The PDK used here is IHP SG13G2 with a modified .lib file: the timing, capacitance and power values were changed, while the .lef, .gds and wire RC files are unchanged. All results below are for the modified .lib, and differ from what the original PDK gives.

--- src/rtl/rf_dump_pkg.sv ---
// Shared definitions for the register-file dump reader and the register file
// it sits beside: default widths and the dump FSM state encoding.
package rf_dump_pkg;

  // Default register index and data widths, shared with regfile.
  localparam int RF_AW    = 3;
  localparam int RF_WIDTH = 16;

  // Dump sequencer states (2-bit encoding).
  typedef enum logic [1:0] {
    S_IDLE = 2'd0,
    S_READ = 2'd1,
    S_HOLD = 2'd2,
    S_FIN  = 2'd3
  } dump_state_t;

endpackage

--- src/rtl/regfile_dump.sv ---
// Sequential reader for the register file. A start pulse walks the read
// index from 0 to NREG-1, captures the combinational regfile output for each
// register and presents it on a valid/ready stream tagged with its index.
// The register file is only read, never written.
module regfile_dump
  import rf_dump_pkg::*;
#(
  parameter int NREG  = 8,
  parameter int AW    = RF_AW,
  parameter int WIDTH = RF_WIDTH
) (
  input  logic             clk,
  input  logic             reset,
  input  logic             start_i,
  output logic [AW-1:0]    readnum_o,
  input  logic [WIDTH-1:0] rf_data_i,
  output logic [WIDTH-1:0] dout_o,
  output logic [AW-1:0]    dout_idx_o,
  output logic             dout_valid_o,
  input  logic             dout_ready_i,
  output logic             busy_o,
  output logic             done_o
);

  // Index of the last register walked; NREG is a power of two no larger
  // than 2**AW, so this always fits in AW bits and idx never wraps.
  localparam logic [AW-1:0] LAST_IDX = AW'(NREG - 1);

  dump_state_t      state_q;
  logic [AW-1:0]    idx_q;
  logic [WIDTH-1:0] dout_q;
  logic [AW-1:0]    dout_idx_q;
  logic             dout_valid_q;
  logic             done_q;

  // Dump sequencer: state, index counter and all registered stream outputs.
  // NOTE: every register here is assigned with <= so all of them update from
  // the same pre-edge values; a blocking '=' would let later lines see
  // already-updated state and silently reorder the pipeline.
  always_ff @(posedge clk or posedge reset) begin
    if (reset) begin
      state_q      <= S_IDLE;
      idx_q        <= '0;
      dout_q       <= '0;
      dout_idx_q   <= '0;
      dout_valid_q <= 1'b0;
      done_q       <= 1'b0;
    end else begin
      done_q <= 1'b0;
      case (state_q)
        S_IDLE: begin
          if (start_i) begin
            idx_q   <= '0;
            state_q <= S_READ;
          end
        end
        S_READ: begin
          // readnum has been stable for a full cycle: take the snapshot.
          dout_q       <= rf_data_i;
          dout_idx_q   <= idx_q;
          dout_valid_q <= 1'b1;
          state_q      <= S_HOLD;
        end
        S_HOLD: begin
          // Word is held unchanged until the consumer takes it.
          if (dout_ready_i) begin
            dout_valid_q <= 1'b0;
            if (idx_q == LAST_IDX) begin
              done_q  <= 1'b1;
              state_q <= S_FIN;
            end else begin
              idx_q   <= idx_q + AW'(1);
              state_q <= S_READ;
            end
          end
        end
        S_FIN: begin
          // Park the read port back on register 0 for IDLE.
          idx_q   <= '0;
          state_q <= S_IDLE;
        end
        default: begin
          state_q <= S_IDLE;
        end
      endcase
    end
  end

  // Outputs come straight from registers or from the state alone, so there
  // is no combinational path from dout_ready to dout_valid.
  assign readnum_o    = idx_q;
  assign dout_o       = dout_q;
  assign dout_idx_o   = dout_idx_q;
  assign dout_valid_o = dout_valid_q;
  assign done_o       = done_q;
  assign busy_o       = (state_q != S_IDLE);

endmodule

--- config.mk ---
export PLATFORM = ihp-sg13g2
export DESIGN_NAME = regfile_dump
export DESIGN_NICKNAME = d
export VERILOG_FILES = /design/src/rtl/rf_dump_pkg.sv /design/src/rtl/regfile_dump.sv
export SDC_FILE = /design/constraint.sdc
export NUM_CORES = 1
export LEC_CHECK = 0
export BUFFER_PORTS_ARGS = -buffer_cell sg13g2_buf_2
export CAP_MARGIN = 5
export CORE_MARGIN = 20
export CORE_UTILIZATION = 25
export CTS_CLUSTER_SIZE = 8
export DETAILED_ROUTE_END_ITERATION = 8
export LIB_FILES = /design/modified/sg13g2_stdcell_typ_1p20V_25C.lib
export PLACE_DENSITY = 0.48
export SYNTH_ARGS = -nofsm -noshare
export SYNTH_HDL_FRONTEND = slang
export SYNTH_SLANG_ARGS = --single-unit
--- constraint.sdc ---
create_clock -name clk -period 1.5 [get_ports clk]
set_clock_uncertainty 0.1 [all_clocks]
set_input_delay 0.225 -clock clk [delete_from_list [all_inputs] [get_ports clk]]
set_output_delay 0.225 -clock clk [all_outputs]
set_load 0.01 [all_outputs]
--- ihp-sg13g2_excerpts/config.mk ---
# Excerpt of ihp-sg13g2/config.mk
# A value set with ?= is a default, which the design's own settings replace.
export DONT_USE_CELLS += \
sg13g2_lgcp_1 \
sg13g2_sighold \
sg13g2_slgcp_1 \
sg13g2_dfrbp_2
export IO_PLACER_V ?= Metal2
export IO_PLACER_H ?= Metal3
export MIN_ROUTING_LAYER    ?= Metal2
export MAX_ROUTING_LAYER    ?= Metal5
--- ihp-sg13g2_excerpts/tech.lef ---
# Excerpt of ihp-sg13g2/lef/sg13g2_tech.lef
LAYER Metal1
  TYPE ROUTING ;
  DIRECTION HORIZONTAL ;
  PITCH 0.42 ;
  WIDTH 0.16 ;
END Metal1
LAYER Metal2
  TYPE ROUTING ;
  DIRECTION VERTICAL ;
  PITCH 0.48 ;
  WIDTH 0.20 ;
END Metal2
LAYER Metal3
  TYPE ROUTING ;
  DIRECTION HORIZONTAL ;
  PITCH 0.42 ;
  WIDTH 0.20 ;
END Metal3
LAYER Metal4
  TYPE ROUTING ;
  DIRECTION VERTICAL ;
  PITCH 0.48 ;
  WIDTH 0.20 ;
END Metal4
LAYER Metal5
  TYPE ROUTING ;
  DIRECTION HORIZONTAL ;
  PITCH 0.42 ;
  WIDTH 0.20 ;
END Metal5
# Excerpt of ihp-sg13g2/lef/sg13g2_stdcell.lef
SITE CoreSite
  CLASS CORE ;
  SIZE 0.48 BY 3.78 ;
END CoreSite
--- ihp-sg13g2_excerpts/setRC.tcl ---
# Excerpt of ihp-sg13g2/setRC.tcl
# kohm/um and pF/um, for estimates until the routed wires are extracted.
set_layer_rc -layer Metal2 -resistance 2.53519E-03 -capacitance 1.69121E-04
set_layer_rc -layer Metal3 -resistance 1.54329E-03 -capacitance 1.82832E-04
set_layer_rc -layer Metal4 -resistance 6.31424E-04 -capacitance 1.66454E-04
set_layer_rc -layer Metal5 -resistance 6.84051E-04 -capacitance 8.57431E-05
set_wire_rc -signal -resistance 2.07259E-03 -capacitance 1.73072E-04
set_wire_rc -clock -resistance 2.48603E-03 -capacitance 1.44812E-04
--- ihp-sg13g2_excerpts/modified/cells.lib ---
/* modified .lib (not the original values) */
/* Excerpt of the modified library that the flow read. It holds, for a selection of cell families,
   the type with the most instances after synthesis of run 1. It also covers part of the worst setup
   path after synthesis of run 1. Delay tables are given for some arcs of that path, cut to the rows
   and columns near its slews and loads. Where several tables fit an arc's edges, the slowest sets
   its delay; tables that set no delay on this path are left out. Further tables are examples, with
   their first few index points only. Other cells, attributes and tables are omitted. */
/* /design/modified/sg13g2_stdcell_typ_1p20V_25C.lib (modified) */
library (sg13g2_stdcell_typ_1p20V_25C) {
  delay_model : table_lookup;
  capacitive_load_unit (1,pf);
  leakage_power_unit : "1pW";
  time_unit : "1ns";
  voltage_unit : "1V";
  nom_voltage : 1.2;
  power_lut_template (POWER_7x7ds1) {
    variable_1 : input_transition_time;
    variable_2 : total_output_net_capacitance;
  }
  lu_table_template (TIMING_DELAY_7x7ds1) {
    variable_1 : input_net_transition;
    variable_2 : total_output_net_capacitance;
  }
  power_lut_template (passive_POWER_7x1ds1) {
    variable_1 : input_transition_time;
  }
  cell (sg13g2_a21oi_1) {
    area : 9.072;
    cell_leakage_power : 57.2385;
    pin (Y) {
      direction : "output";
      function : "!((A1*A2)+B1)";
      timing () {
        related_pin : "A1";
        timing_sense : negative_unate;
        timing_type : combinational;
        cell_rise (TIMING_DELAY_7x7ds1) {
          index_1 ("0.0186, 0.0966, 0.174");
          index_2 ("0.001, 0.0234");
          values ( \
            "0.0877221, 0.334175", \
            "0.135851, 0.394873", \
            "0.162197, 0.445905" \
          );
        }
      }
    }
    pin (A1) {
      direction : "input";
      capacitance : 0.0039181;
    }
    pin (A2) {
      direction : "input";
      capacitance : 0.00396434;
    }
    pin (B1) {
      direction : "input";
      capacitance : 0.00374178;
    }
  }
  cell (sg13g2_and2_1) {
    area : 9.072;
    cell_leakage_power : 81.1899;
    pin (X) {
      direction : "output";
      function : "(A*B)";
      timing () {
        related_pin : "A";
        timing_sense : positive_unate;
        timing_type : combinational;
        cell_rise (TIMING_DELAY_7x7ds1) {
          index_1 ("0.0186, 0.0966, 0.174");
          index_2 ("0.001, 0.0234, 0.039");
          values ( \
            "0.108065, 0.220184, 0.29142", \
            "0.160534, 0.274239, 0.345351", \
            "0.194966, 0.310018, 0.381498" \
          );
        }
      }
    }
    pin (A) {
      direction : "input";
      capacitance : 0.00259341;
    }
    pin (B) {
      direction : "input";
      capacitance : 0.00258684;
    }
  }
  cell (sg13g2_buf_8) {
    area : 23.5872;
    cell_leakage_power : 533.371;
    pin (X) {
      direction : "output";
      function : "A";
      timing () {
        related_pin : "A";
        timing_sense : positive_unate;
        timing_type : combinational;
        cell_rise (TIMING_DELAY_7x7ds1) {
          index_1 ("0.174, 0.3294");
          index_2 ("0.001, 0.1872");
          values ( \
            "0.173866, 0.285556", \
            "0.226151, 0.344402" \
          );
        }
      }
      internal_power () {
        related_pin : "A";
        rise_power (POWER_7x7ds1) {
          index_1 ("0.0186, 0.0966, 0.174");
          index_2 ("0.001, 0.1872");
          values ( \
            "0.04318, 0.0481185", \
            "0.0423294, 0.0457466", \
            "0.042861, 0.0450314" \
          );
        }
      }
    }
    pin (A) {
      direction : "input";
      capacitance : 0.0125917;
    }
  }
  cell (sg13g2_dfrbpq_1) {
    area : 48.9888;
    cell_leakage_power : 336.941;
    pin (Q) {
      direction : "output";
      function : "IQ";
      timing () {
        related_pin : "CLK";
        timing_sense : non_unate;
        timing_type : rising_edge;
        cell_rise (TIMING_DELAY_7x7ds1) {
          index_1 ("0.0186, 0.0966");
          index_2 ("0.0234, 0.039, 0.0648");
          values ( \
            "0.241496, 0.28871, 0.367049", \
            "0.283075, 0.330416, 0.408364" \
          );
        }
      }
    }
    pin (CLK) {
      direction : "input";
      capacitance : 0.00409913;
      internal_power () {
        rise_power (passive_POWER_7x1ds1) {
          index_1 ("0.0186, 0.0966");
          values ( \
            "0.0127038, 0.0122596" \
          );
        }
      }
    }
    pin (D) {
      direction : "input";
      capacitance : 0.00210104;
    }
    pin (RESET_B) {
      direction : "input";
      capacitance : 0.00752826;
    }
    ff (IQ,IQN) {
      clear : "RESET_B'";
      clocked_on : "CLK";
      next_state : "D";
    }
  }
  cell (sg13g2_inv_1) {
    area : 5.4432;
    cell_leakage_power : 68.0435;
    pin (Y) {
      direction : "output";
      function : "!(A)";
      timing () {
        related_pin : "A";
        timing_sense : negative_unate;
        timing_type : combinational;
        cell_rise (TIMING_DELAY_7x7ds1) {
          index_1 ("0.0186, 0.0966");
          index_2 ("0.001, 0.0234, 0.039");
          values ( \
            "0.0246776, 0.101876, 0.153764", \
            "0.0478001, 0.152855, 0.20681" \
          );
        }
      }
    }
    pin (A) {
      direction : "input";
      capacitance : 0.00432985;
    }
  }
  cell (sg13g2_mux2_1) {
    area : 18.144;
    cell_leakage_power : 160.12;
    pin (X) {
      direction : "output";
      function : "(!S*A0)+(S*A1)";
      timing () {
        related_pin : "S";
        timing_sense : negative_unate;
        timing_type : combinational;
        when : "(A0 * !A1)";
        cell_fall (TIMING_DELAY_7x7ds1) {
          index_1 ("0.0186, 0.0966");
          index_2 ("0.001, 0.0234, 0.039");
          values ( \
            "0.169101, 0.249714, 0.293789", \
            "0.20983, 0.290356, 0.33458" \
          );
        }
      }
      internal_power () {
        related_pin : "S";
        rise_power (POWER_7x7ds1) {
          index_1 ("0.0186, 0.0966, 0.174");
          index_2 ("0.001, 0.0234, 0.039");
          values ( \
            "0.00744295, 0.00775504, 0.00777759", \
            "0.00736805, 0.00766432, 0.00771221", \
            "0.00734247, 0.00758068, 0.00763119" \
          );
        }
      }
    }
    pin (A0) {
      direction : "input";
      capacitance : 0.00311422;
    }
    pin (A1) {
      direction : "input";
      capacitance : 0.00323076;
    }
    pin (S) {
      direction : "input";
      capacitance : 0.00565635;
    }
  }
  cell (sg13g2_nand2b_1) {
    area : 9.072;
    cell_leakage_power : 92.605;
    pin (Y) {
      direction : "output";
      function : "!(!A_N*B)";
      timing () {
        related_pin : "A_N";
        timing_sense : positive_unate;
        timing_type : combinational;
        cell_rise (TIMING_DELAY_7x7ds1) {
          index_1 ("0.0186, 0.0966, 0.174");
          index_2 ("0.001, 0.0234, 0.039");
          values ( \
            "0.0645915, 0.145778, 0.199744", \
            "0.105947, 0.187841, 0.242039", \
            "0.132029, 0.214673, 0.268785" \
          );
        }
      }
    }
    pin (A_N) {
      direction : "input";
      capacitance : 0.0027803;
    }
    pin (B) {
      direction : "input";
      capacitance : 0.00375146;
    }
  }
  cell (sg13g2_nor2_1) {
    area : 7.2576;
    cell_leakage_power : 87.0697;
    pin (Y) {
      direction : "output";
      function : "!(A+B)";
    }
    pin (A) {
      direction : "input";
      capacitance : 0.00398329;
    }
    pin (B) {
      direction : "input";
      capacitance : 0.00382397;
    }
  }
  cell (sg13g2_nor2b_2) {
    area : 12.7008;
    pin (Y) {
      direction : "output";
      function : "!(A+!B_N)";
      timing () {
        related_pin : "B_N";
        timing_sense : positive_unate;
        timing_type : combinational;
        cell_rise (TIMING_DELAY_7x7ds1) {
          index_1 ("0.0966, 0.174");
          index_2 ("0.001, 0.0468");
          values ( \
            "0.200524, 0.433658", \
            "0.243948, 0.478446" \
          );
        }
      }
    }
    pin (A) {
      direction : "input";
      capacitance : 0.00742986;
    }
    pin (B_N) {
      direction : "input";
      capacitance : 0.00351142;
    }
  }
  cell (sg13g2_o21ai_1) {
    area : 9.072;
    cell_leakage_power : 129.173;
    pin (Y) {
      direction : "output";
      function : "!((A1+A2)*B1)";
      timing () {
        related_pin : "A1";
        timing_sense : negative_unate;
        timing_type : combinational;
        cell_rise (TIMING_DELAY_7x7ds1) {
          index_1 ("0.0186, 0.0966, 0.174");
          index_2 ("0.001, 0.0234");
          values ( \
            "0.0975886, 0.326495", \
            "0.139209, 0.373807", \
            "0.166271, 0.414297" \
          );
        }
      }
    }
    pin (A1) {
      direction : "input";
      capacitance : 0.00401214;
    }
    pin (A2) {
      direction : "input";
      capacitance : 0.00397531;
    }
    pin (B1) {
      direction : "input";
      capacitance : 0.00381946;
    }
  }
  cell (sg13g2_or2_1) {
    area : 9.072;
    cell_leakage_power : 67.788;
    pin (X) {
      direction : "output";
      function : "(A+B)";
      timing () {
        related_pin : "A";
        timing_sense : positive_unate;
        timing_type : combinational;
        cell_rise (TIMING_DELAY_7x7ds1) {
          index_1 ("0.0186, 0.0966");
          index_2 ("0.001, 0.0234");
          values ( \
            "0.10766, 0.233671", \
            "0.178643, 0.305653" \
          );
        }
      }
    }
    pin (A) {
      direction : "input";
      capacitance : 0.00278969;
    }
    pin (B) {
      direction : "input";
      capacitance : 0.00259575;
    }
  }
}
The following results are with the modified .lib, not the original.
The excerpt's cells in the synthesized netlist of run 1
{ "synth_cell_usage": {"columns": ["cell", "count", "total_area_um2"], "rows": [
  ["dfrbpq_1", 26, 1273.7],
  ["mux2_1", 19, 344.7],
  ["a21oi_1", 5, 45.4],
  ["inv_1", 5, 27.2],
  ["nand2b_1", 3, 27.2],
  ["buf_8", 2, 47.2],
  ["or2_1", 2, 18.1],
  ["nor2_1", 2, 14.5],
  ["nor2b_2", 1, 12.7],
  ["and2_1", 1, 9.1],
  ["o21ai_1", 1, 9.1],
  ["other types (7)", 13, 136.1],
  ["total", 80, 1965.0]
]} }

Worst setup path after synthesis of run 1, arc by arc
No wires, ideal clock.
{ "synth_launch": {"path_kind": "flip-flop to flip-flop", "launch_clock_arrival_ns": 0.0000} }
{ "synth_arcs": {"columns": ["cell", "arc", "edge_in_out", "in_slew_ns", "fanout", "load_pF", "cell_delay_ns", "out_arrival_ns"], "rows": [
  ["dfrbpq_1", "CLK -> Q", "rise -> rise", 0.0000, 10, 0.0347, 0.2658, 0.2658],
  ["nor2b_2", "B_N -> Y", "rise -> rise", 0.1618, 2, 0.0256, 0.3629, 0.6287],
  ["buf_8", "A -> X", "rise -> rise", 0.2182, 10, 0.0571, 0.2229, 0.8517],
  ["mux2_1", "S -> X", "rise -> fall", 0.0726, 1, 0.0021, 0.2013, 1.0530]
]} }
{ "synth_capture": {"arrival_time_ns": 1.0530, "t_required_ns": 1.2635, "slack_ns": 0.2106} }

The following results are with the modified .lib, not the original.
==> results.toml, run 1 <==
[floorplanning]
coreArea_mm2 = 0.00734
chipWidth_um = 129
dieArea_mm2 = 0.0166
tap-cell-count = 0
start_util = 0.268
io-pin-count = 45
die_h_um = 129
rows = 22

[clock_network]
cts_tree = "done"
clk_latency_ps = 330
numCtsBuffers = 5
cts_hold_buffers = 0
path_clk_slew_ps = 80
clockRootBuffer = "buf_4"
clock-sinks = 26
htreeDepth = 2
cts_max_path_buffers = 2

[place]
gp_congestion = 0.497
hpwl_mm = 3.23
io_buffers = 44
dp_cells = 130
dp_slack_ps = 129

[power_and_ir_drop]
leakage_uw = 0.215
p_switching_uw = 670
power_density_mw_per_mm2 = 1120
p_clk_frac = 0.119
pwr-share-seq = 0.586
power_frac_comb = 0.295
switching_share = 0.237
irDropWorstVdd_v = 0.00438
intPower_uw = 2150

[final_layout]
multi_input_area_um2 = 610
final_common_cell = "buf_2"
finalNonFillerCells = 137
seq_area_mm2 = 0.00127
fill_cells = 485
fin_util = 0.342
diodes = 0
drive_gt1_frac = 0.423
fin_nets = 157
syn2layout_area_growth_pct = 28.0
final_cell_mix = "buf_2 (46), dfrbpq_1 (26), mux2_1 (19), buf_4 (10), inv_1 (7)"

[grt]
first_global_vias = 884
track_usage = 0.0350
grt_remaining_overflow = 0
antenna_found_initial = 0
grt_pass1_wl_mm = 5.99
grt_start_max_net_pins = 9

[logic_synthesis]
yosysTopAreaCell = "dfrbpq_1"
synth_area_mm2 = 0.00196
synth_nets = 100
synth_cell_types = 18
netlist.area_leader.share = 0.648
ys_warn_count = 1
ys_ff_latch = 26
syn_avg_cell_area_um2 = 24.6
ys_top_cells_by_area = "dfrbpq_1 (65%), mux2_1 (18%), buf_8 (2.4%)"
synth_cells = 80
ys_seq_area_frac = 0.648

[timing]
period_share = 0.946
hold_viol = 0
drv_slew = 0
drv_fanout = 0
period_needed_ps = 1420
maxSlewHeadroom = 0.878
tightestPinTransition_ps = 306
setup_ws_ps = 80.9
rsz0062_at_grt = "true"
setup_violations = 0
max_clock_freq_ghz = 0.705

[run]
drv_cap = 0

[critical_path]
rr_worst_depth = 3
worstSetupStartpointType = "flip-flop"
critical_path.max_stage_delay_ps = 260
crit_family = "buffers and inverters"
slowest_stage = "dfrbpq_1"
arrival_ps = 1090
path_class = "flip-flop to output port"
cp_max_fo = 5
endpoint_kind = "output port"
reg2reg_slack_ps = 110
required_ps = 1170
r2r-end = "dout_o[1]$_DFFE_PP0P_"
reg2reg_from = "state_q[0]$_DFFE_PP0P_"
crit_chain = "buf_8, or2_1, buf_2"
crit_buf_inv = 2

[routing]
vias = 774
vias_per_cell = 5.65
post-route-drc-count = 0
wirelength_mm = 3.97
drtIter0Drc = 35
ant_nets = 0
firstDrtPassIters = 4
wl_per_cell_um = 29.0

[hold_path]
whs_endpoint = "dout_o[11]$_DFFE_PP0P_"
min_from = "rf_data_i[11]"
hold_depth = 2
hold_path_class = "input port to flip-flop"

[run_status]
outcome = "complete, no violations"
-- synth_stat cells --
cell type / number
nand3_1: 2
nor4_1: 1
or2_1: 2
nor2b_2: 1
dfrbpq_1: 26
buf_8: 2
a21oi_1: 5
nand2b_1: 3
a221oi_1: 3
mux2_1: 19
buf_1: 1
nor2b_1: 1
and2_1: 1
inv_1: 5
o21ai_1: 1
nor2_1: 2
nand2_1: 3
a21o_1: 2
-- cell type report --
cell class	instances	share of cell area
inverter	5	0.0108
sequential	26	0.506
clock inverter	2	0.00433
clock buffer	5	0.0289
timing repair buffer	53	0.207
multi-input combinational	46	0.242
-- power groups by stage --
| stage | clock [uW] | combinational, uW | sequential, uW |
|---|---|---|---|
| floorplan | 0 | 425 | 1720 |
| global placement | 0 | 814 | 1680 |
| detailed placement | 0 | 827 | 1680 |
| CTS | 350 | 834 | 1660 |
| global route | 372 | 919 | 1680 |
| finish | 336 | 833 | 1650 |
-- routing by layer --
metal	global-route usage	routed length, um	vias to the layer above
Metal2	0.0771	1900	353
Metal1	-	-	415
Metal3	0.0642	2050	6
Metal5	0	0	-
Metal4	0	26	0
-- what timing repair did --
action | CTS | global route
setup endpoints to repair | 1 | 1
resized for setup | 2 | 2
pin swaps | 1 | 1
setup buffers | 0 | 0
-- worst max path at each step --
stage,depth (start not counted),from,slack [ps],to
final,3,state_q[1]$_DFFE_PP0P_,80,busy_o
after global routing,3,state_q[0]$_DFFE_PP0P_,-20,dout_o[1]$_DFFE_PP0P_
after CTS,3,state_q[0]$_DFFE_PP0P_,20,busy_o
after detailed placement,3,state_q[0]$_DFFE_PP0P_,130,dout_o[2]$_DFFE_PP0P_
after global placement,4,dout_ready_i,150,readnum_o[0]$_DFFE_PP0P_
after floorplan,1,reset,130,done_o$_DFF_PP0_
-- worst reg2reg max path, delay by kind of cell, from the launching register on --
kind                   cells  stage delay (ps)
muxes                      1              230
DFF                        1              240
buffers and inverters      1              340
and+or+nand+nor            1              360
-- registers in the layout, indices dropped and copies added (netlist names) --
name          flops
done_o            1
dout_idx_o        3
dout_o           16
dout_valid_o      1
readnum_o         3
state_q           2
-- cell families after synthesis --
| logic type | after synthesis | share of synthesized area |
|---|---|---|
| flops | 26 | 0.648 |
| mux | 19 | 0.175 |
| simple gates | 16 | 0.0720 |
| compound gates | 11 | 0.0628 |
| buf+inv | 8 | 0.0416 |
-- through the flow --
step	power [uW]	setup TNS, ps	hold slack (ps)	area (um^2)
floorplan	2150	0	277	1970
global placement	2490	0	264	2410
detailed placement	2510	0	264	2410
CTS	2840	0	26.8	2490
global route	2970	-74.8	15.9	2510
finish	2820	0	38.5	2510
(Power assumes the default switching activity.)
==> run 2: changes to the inputs <==
Settings changed: CORE_UTILIZATION 25 to 45, PLACE_DENSITY 0.48 to 0.77.
The following results are with the modified .lib, not the original.
==> run 2 against run 1 <==
Against the previous run: clock-buffer cell count stayed put; worst setup slack worse by 10 ps; utilization is 35 points higher; global-route usage is 1.4 points higher; clock power is 22% lower; cell area is 10% higher; critical path type is now flip-flop to flip-flop; sequential share of layout area is 4.5 points lower; register-to-register slack worse by 40 ps; first-iteration DRC count is 20% lower; die area is 32% lower.
==> results.toml, run 2 (synthesized netlist as in run 1, its figures left out) <==
[timing]
drv_fanout = 0
hold_viol = 0
rsz0062_at_grt = "true"
setup_violations = 0
period_needed_ps = 1430
period_share = 0.953
finalSetupTns_ps = 0
setup_ws_ps = 70.5
tightestPinTransition_ps = 312
drv_slew = 0
maxSlewHeadroom = 0.876
max_clock_freq_ghz = 0.700

[clock_network]
cts_max_path_buffers = 2
path_clk_slew_ps = 130
cts_tree = "done"
clock-sinks = 26
numCtsBuffers = 5
htreeDepth = 2
clockRootBuffer = "buf_2"
clk_latency_ps = 360

[critical_path]
path_class = "flip-flop to flip-flop"
cp-startpoint = "state_q[1]$_DFFE_PP0P_"
required_ps = 1650
reg2reg_slack_ps = 70
endpoint_kind = "flip-flop"
worstSetupStartpointType = "flip-flop"
cp_max_fo = 8
arrival_ps = 1580
reg2reg_from = "state_q[1]$_DFFE_PP0P_"

[power_and_ir_drop]
finalPower_uw = 2820
power_density_mw_per_mm2 = 1020
p_clk_frac = 0.093
leakage_uw = 0.0685
power_frac_comb = 0.317
intPower_uw = 2130
irDropWorstVdd_v = 0.00869
switching_share = 0.245
pwr-share-seq = 0.590
p_switching_uw = 691

[hold_path]
hold_path_class = "input port to flip-flop"
min_from = "rf_data_i[12]"

[place]
gp_congestion = 0.475
dp_slack_ps = 121
io_buffers = 44
hpwl_mm = 3.15

[grt]
grt_pass1_wl_mm = 5.81
grt_remaining_overflow = 0
antenna_found_initial = 0
track_usage = 0.0494
grt_start_max_net_pins = 9
first_global_vias = 852

[routing]
ant_nets = 0
wl_per_cell_um = 26.4
vias_per_cell = 5.16
firstDrtPassIters = 4
drtIter0Drc = 28
wirelength_mm = 4.07
post-route-drc-count = 0
vias = 794

[floorplanning]
coreArea_mm2 = 0.00398
io-pin-count = 45
tap-cell-count = 0
die_h_um = 106
chipWidth_um = 106
start_util = 0.494
rows = 16
dieArea_mm2 = 0.0113

[final_layout]
diodes = 0
syn2layout_area_growth_pct = 40.8
fin_nets = 174
final_common_cell = "buf_2"
largest_reg_flops = 16
drive_gt1_frac = 0.383
final_cell_mix = "buf_2 (50), dfrbpq_1 (24), mux2_1 (19), dlygate4sd3_1 (14), inv_1 (7)"

[run]
drv_cap = 0

[run_status]
outcome = "complete, no violations"
[run 2: cell types whose count changed in the layout (fill, tap and decap cells not counted)]
cell,delta
buf_2,+4
dlygate4sd3_1,+14
buf_8,+3
buf_4,-8
dfrbpq_1,-2
dfrbpq_2,+2
buf_1,+4
[run 2: area by class of cell]
cell class / instances / area [um^2]
Sequential cell: 26 / 1280
Fill cell: 185 / 1210
Timing Repair Buffer: 70 / 797
Multi-Input combinational cell: 46 / 610
Clock buffer: 5 / 45.4
Inverter: 5 / 27.2
Clock inverter: 2 / 10.9
[run 2: per-layer routing]
metal   GRT usage  vias up  wire (um)
Metal4          0        0         32
Metal3     0.0665        8       1460
Metal5          0        -          0
Metal1          -      446          -
Metal2      0.141      340       2570
[run 2: worst paths after layout]
check | endpoint | cells after the start
max in group asynchronous | dout_valid_o$_DFFE_PP0P_ | 3
min | dout_o[12]$_DFFE_PP0P_ | 2
max reg2reg | dout_o[8]$_DFFE_PP0P_ | 4
max | dout_o[8]$_DFFE_PP0P_ | 4
min reg2reg | dout_o[7]$_DFFE_PP0P_ | 1
min in group asynchronous | dout_o[7]$_DFFE_PP0P_ | 2
[run 2: repair_timing]
item	4_1_cts	5_1_grt
endpoints found under the setup margin	1	1
pin swaps	0	1
setup buffers	0	1
cloned	0	0
endpoints found under the hold margin	8	6
gates resized for setup	3	6
hold buffers	8	6
[run 2: metrics by stage]
step / util / hold slack [ps] / std cells / cell area [um^2]
floorplan: - / 277 / 80 / 1970
global placement: 0.612 / 263 / 132 / 2430
detailed placement: 0.612 / 265 / 132 / 2430
CTS: 0.661 / 0.564 / 147 / 2630
global route: 0.696 / 2.21 / 154 / 2770
finish: 0.696 / 19.5 / 154 / 2770
[run 2: critical path: stages (launching register included)]
cell and delay (ps):
dfrbpq_2 260, buf_1 120, nor2b_2 280, buf_4 330, mux2_1 230
[run 2: power by group through the flow]
| stage | Combinational (uW) | Sequential [uW] | Clock, uW |
|---|---|---|---|
| final | 893 | 1660 | 262 |
| after global routing | 966 | 1690 | 288 |
| after CTS | 847 | 1650 | 263 |
| after detailed placement | 818 | 1690 | 0 |
| after global placement | 796 | 1680 | 0 |
| after floorplan | 425 | 1720 | 0 |
==> run 3: changes to the inputs <==
Settings changed: CORE_UTILIZATION 45 to 40, PLACE_DENSITY 0.77 to 0.7.
The following results are with the modified .lib, not the original.
==> run 3 against run 2 <==
Against the previous run: clock power increased by 32%; critical path depth decreased by 1; sequential cell count unchanged; cell count fell by 9.7%; routed wire length is 2.9% lower; combinational power shrank 6.7%; register-to-register slack better by 30 ps; utilization decreased by 13 points; highest routed layer is now Metal3.
==> results.toml, run 3 (synthesized netlist as in run 1, its figures left out) <==
[timing]
whs_ps = 32.6
setup_violations = 0
maxSlewHeadroom = 0.894
rsz0062_at_grt = "false"
drv_fanout = 0
drv_slew = 0
finalSetupTns_ps = 0
hold_viol = 0
period_needed_ps = 1420
setup_ws_ps = 79.3
max_clock_freq_ghz = 0.704
period_share = 0.947
tightestPinTransition_ps = 265

[floorplanning]
tap-cell-count = 0
chipWidth_um = 110
rows = 17
io-pin-count = 45
start_util = 0.439
coreArea_mm2 = 0.00447
dieArea_mm2 = 0.0121
die_h_um = 110

[run_status]
outcome = "complete, no violations"

[power_and_ir_drop]
irDropWorstVdd_v = 0.00579
switching_share = 0.243
p_clk_frac = 0.121
pwr-share-seq = 0.587
power_density_mw_per_mm2 = 1130
intPower_uw = 2160
leakage_uw = 0.0938
power_frac_comb = 0.292
p_switching_uw = 693

[critical_path]
cp_max_fo = 6
crit_family = "buffers and inverters"
path_class = "flip-flop to output port"
slowest_stage = "dfrbpq_2"
reg2reg_from = "state_q[1]$_DFFE_PP0P_"
required_ps = 1170
worstSetupStartpointType = "flip-flop"
crit_buf_inv = 2
endpoint_kind = "output port"
crit_chain = "buf_8, or2_1, buf_2"
arrival_ps = 1100
critical_path.max_stage_delay_ps = 270
cp-startpoint = "state_q[0]$_DFFE_PP0P_"

[final_layout]
fill_cells = 247
final_cell_mix = "buf_2 (49), dfrbpq_1 (24), mux2_1 (19), inv_1 (7)"
final_common_cell = "buf_2"
fin_nets = 159
syn2layout_area_growth_pct = 28.2
diodes = 0
drive_gt1_frac = 0.424
largest_reg_flops = 16

[place]
io_buffers = 44
hpwl_mm = 3.09
dp_slack_ps = 77.6
gp_congestion = 0.548

[routing]
vias = 798
vias_per_cell = 5.74
post-route-drc-count = 0
wirelength_mm = 3.95
wl_per_cell_um = 28.4
drtIter0Drc = 50
firstDrtPassIters = 4
ant_nets = 0

[grt]
first_global_vias = 851
antenna_found_initial = 0
track_usage = 0.0474
grt_pass1_wl_mm = 6.05
grt_remaining_overflow = 0
grt_start_max_net_pins = 9

[hold_path]
min_from = "rf_data_i[8]"
hold_path_class = "input port to flip-flop"

[clock_network]
path_clk_slew_ps = 90
clock-sinks = 26
htreeDepth = 2
clockRootBuffer = "buf_4"
clk_latency_ps = 340
numCtsBuffers = 5
cts_max_path_buffers = 2
cts_tree = "done"

[run]
drv_cap = 0
[run 3: changes by cell type in the layout (fill, tap and decap cells not counted)]
cell and change:
dlygate4sd3_1 -14, buf_2 -1, buf_1 -1, buf_4 +3
buf_8 -2
[run 3: path summary, 6_finish.rpt]
check	endpoint	slack [ps]	cells after the start
max	busy_o	80	3
min	dout_o[8]$_DFFE_PP0P_	30	2
max reg2reg	dout_o[6]$_DFFE_PP0P_	100	4
min reg2reg	dout_o[7]$_DFFE_PP0P_	290	1
max in group asynchronous	dout_o[7]$_DFFE_PP0P_	710	3
min in group asynchronous	dout_o[10]$_DFFE_PP0P_	210	2
[run 3: timing repair]
| action | CTS | global route |
|---|---|---|
| hold endpoints to repair | 0 | 0 |
| hold buffers | 0 | 0 |
| gates resized for setup | 3 | 4 |
| setup buffers | 2 | 0 |
| endpoints found under the setup margin | 1 | 1 |
[run 3: per-stage QoR]
step                power [uW]  area, um^2  cells  utilization
floorplan                 2150        1970     80            -
global placement          2460        2380    130        0.533
detailed placement        2480        2380    130        0.533
CTS                       2830        2490    139        0.556
global route              2980        2520    139        0.563
finish                    2850        2520    139        0.563
[run 3: worst reg2reg max path: stages, from the launching register on]
cell and delay [ps]:
dfrbpq_2 260, buf_1 160, nor2b_2 190, buf_1 300, mux2_1 270
[run 3: cell type report]
class,instances,area [um^2],share of cell area
multi-input cells,46,610,0.242
flip-flops and latches,26,1280,0.507
clock inverters,2,10.9,0.00432
repair buffers,55,521,0.207
inverters,5,27.2,0.0108
clock buffers,5,72.6,0.0288
[run 3: power groups by stage]
| stage | Combinational [uW] | Sequential, uW | Clock (uW) |
|---|---|---|---|
| after global routing | 898 | 1700 | 377 |
| after detailed placement | 777 | 1700 | 0 |
| final | 833 | 1680 | 345 |
| after global placement | 762 | 1690 | 0 |
| after floorplan | 425 | 1720 | 0 |
| after CTS | 805 | 1670 | 351 |
[run 3: routing by layer]
metal	global-route usage	wire length, um	up-vias
Metal2	0.116	2050	380
Metal3	0.0783	1900	0
Metal4	0	0	0
Metal5	0	0	-
Metal1	-	-	418
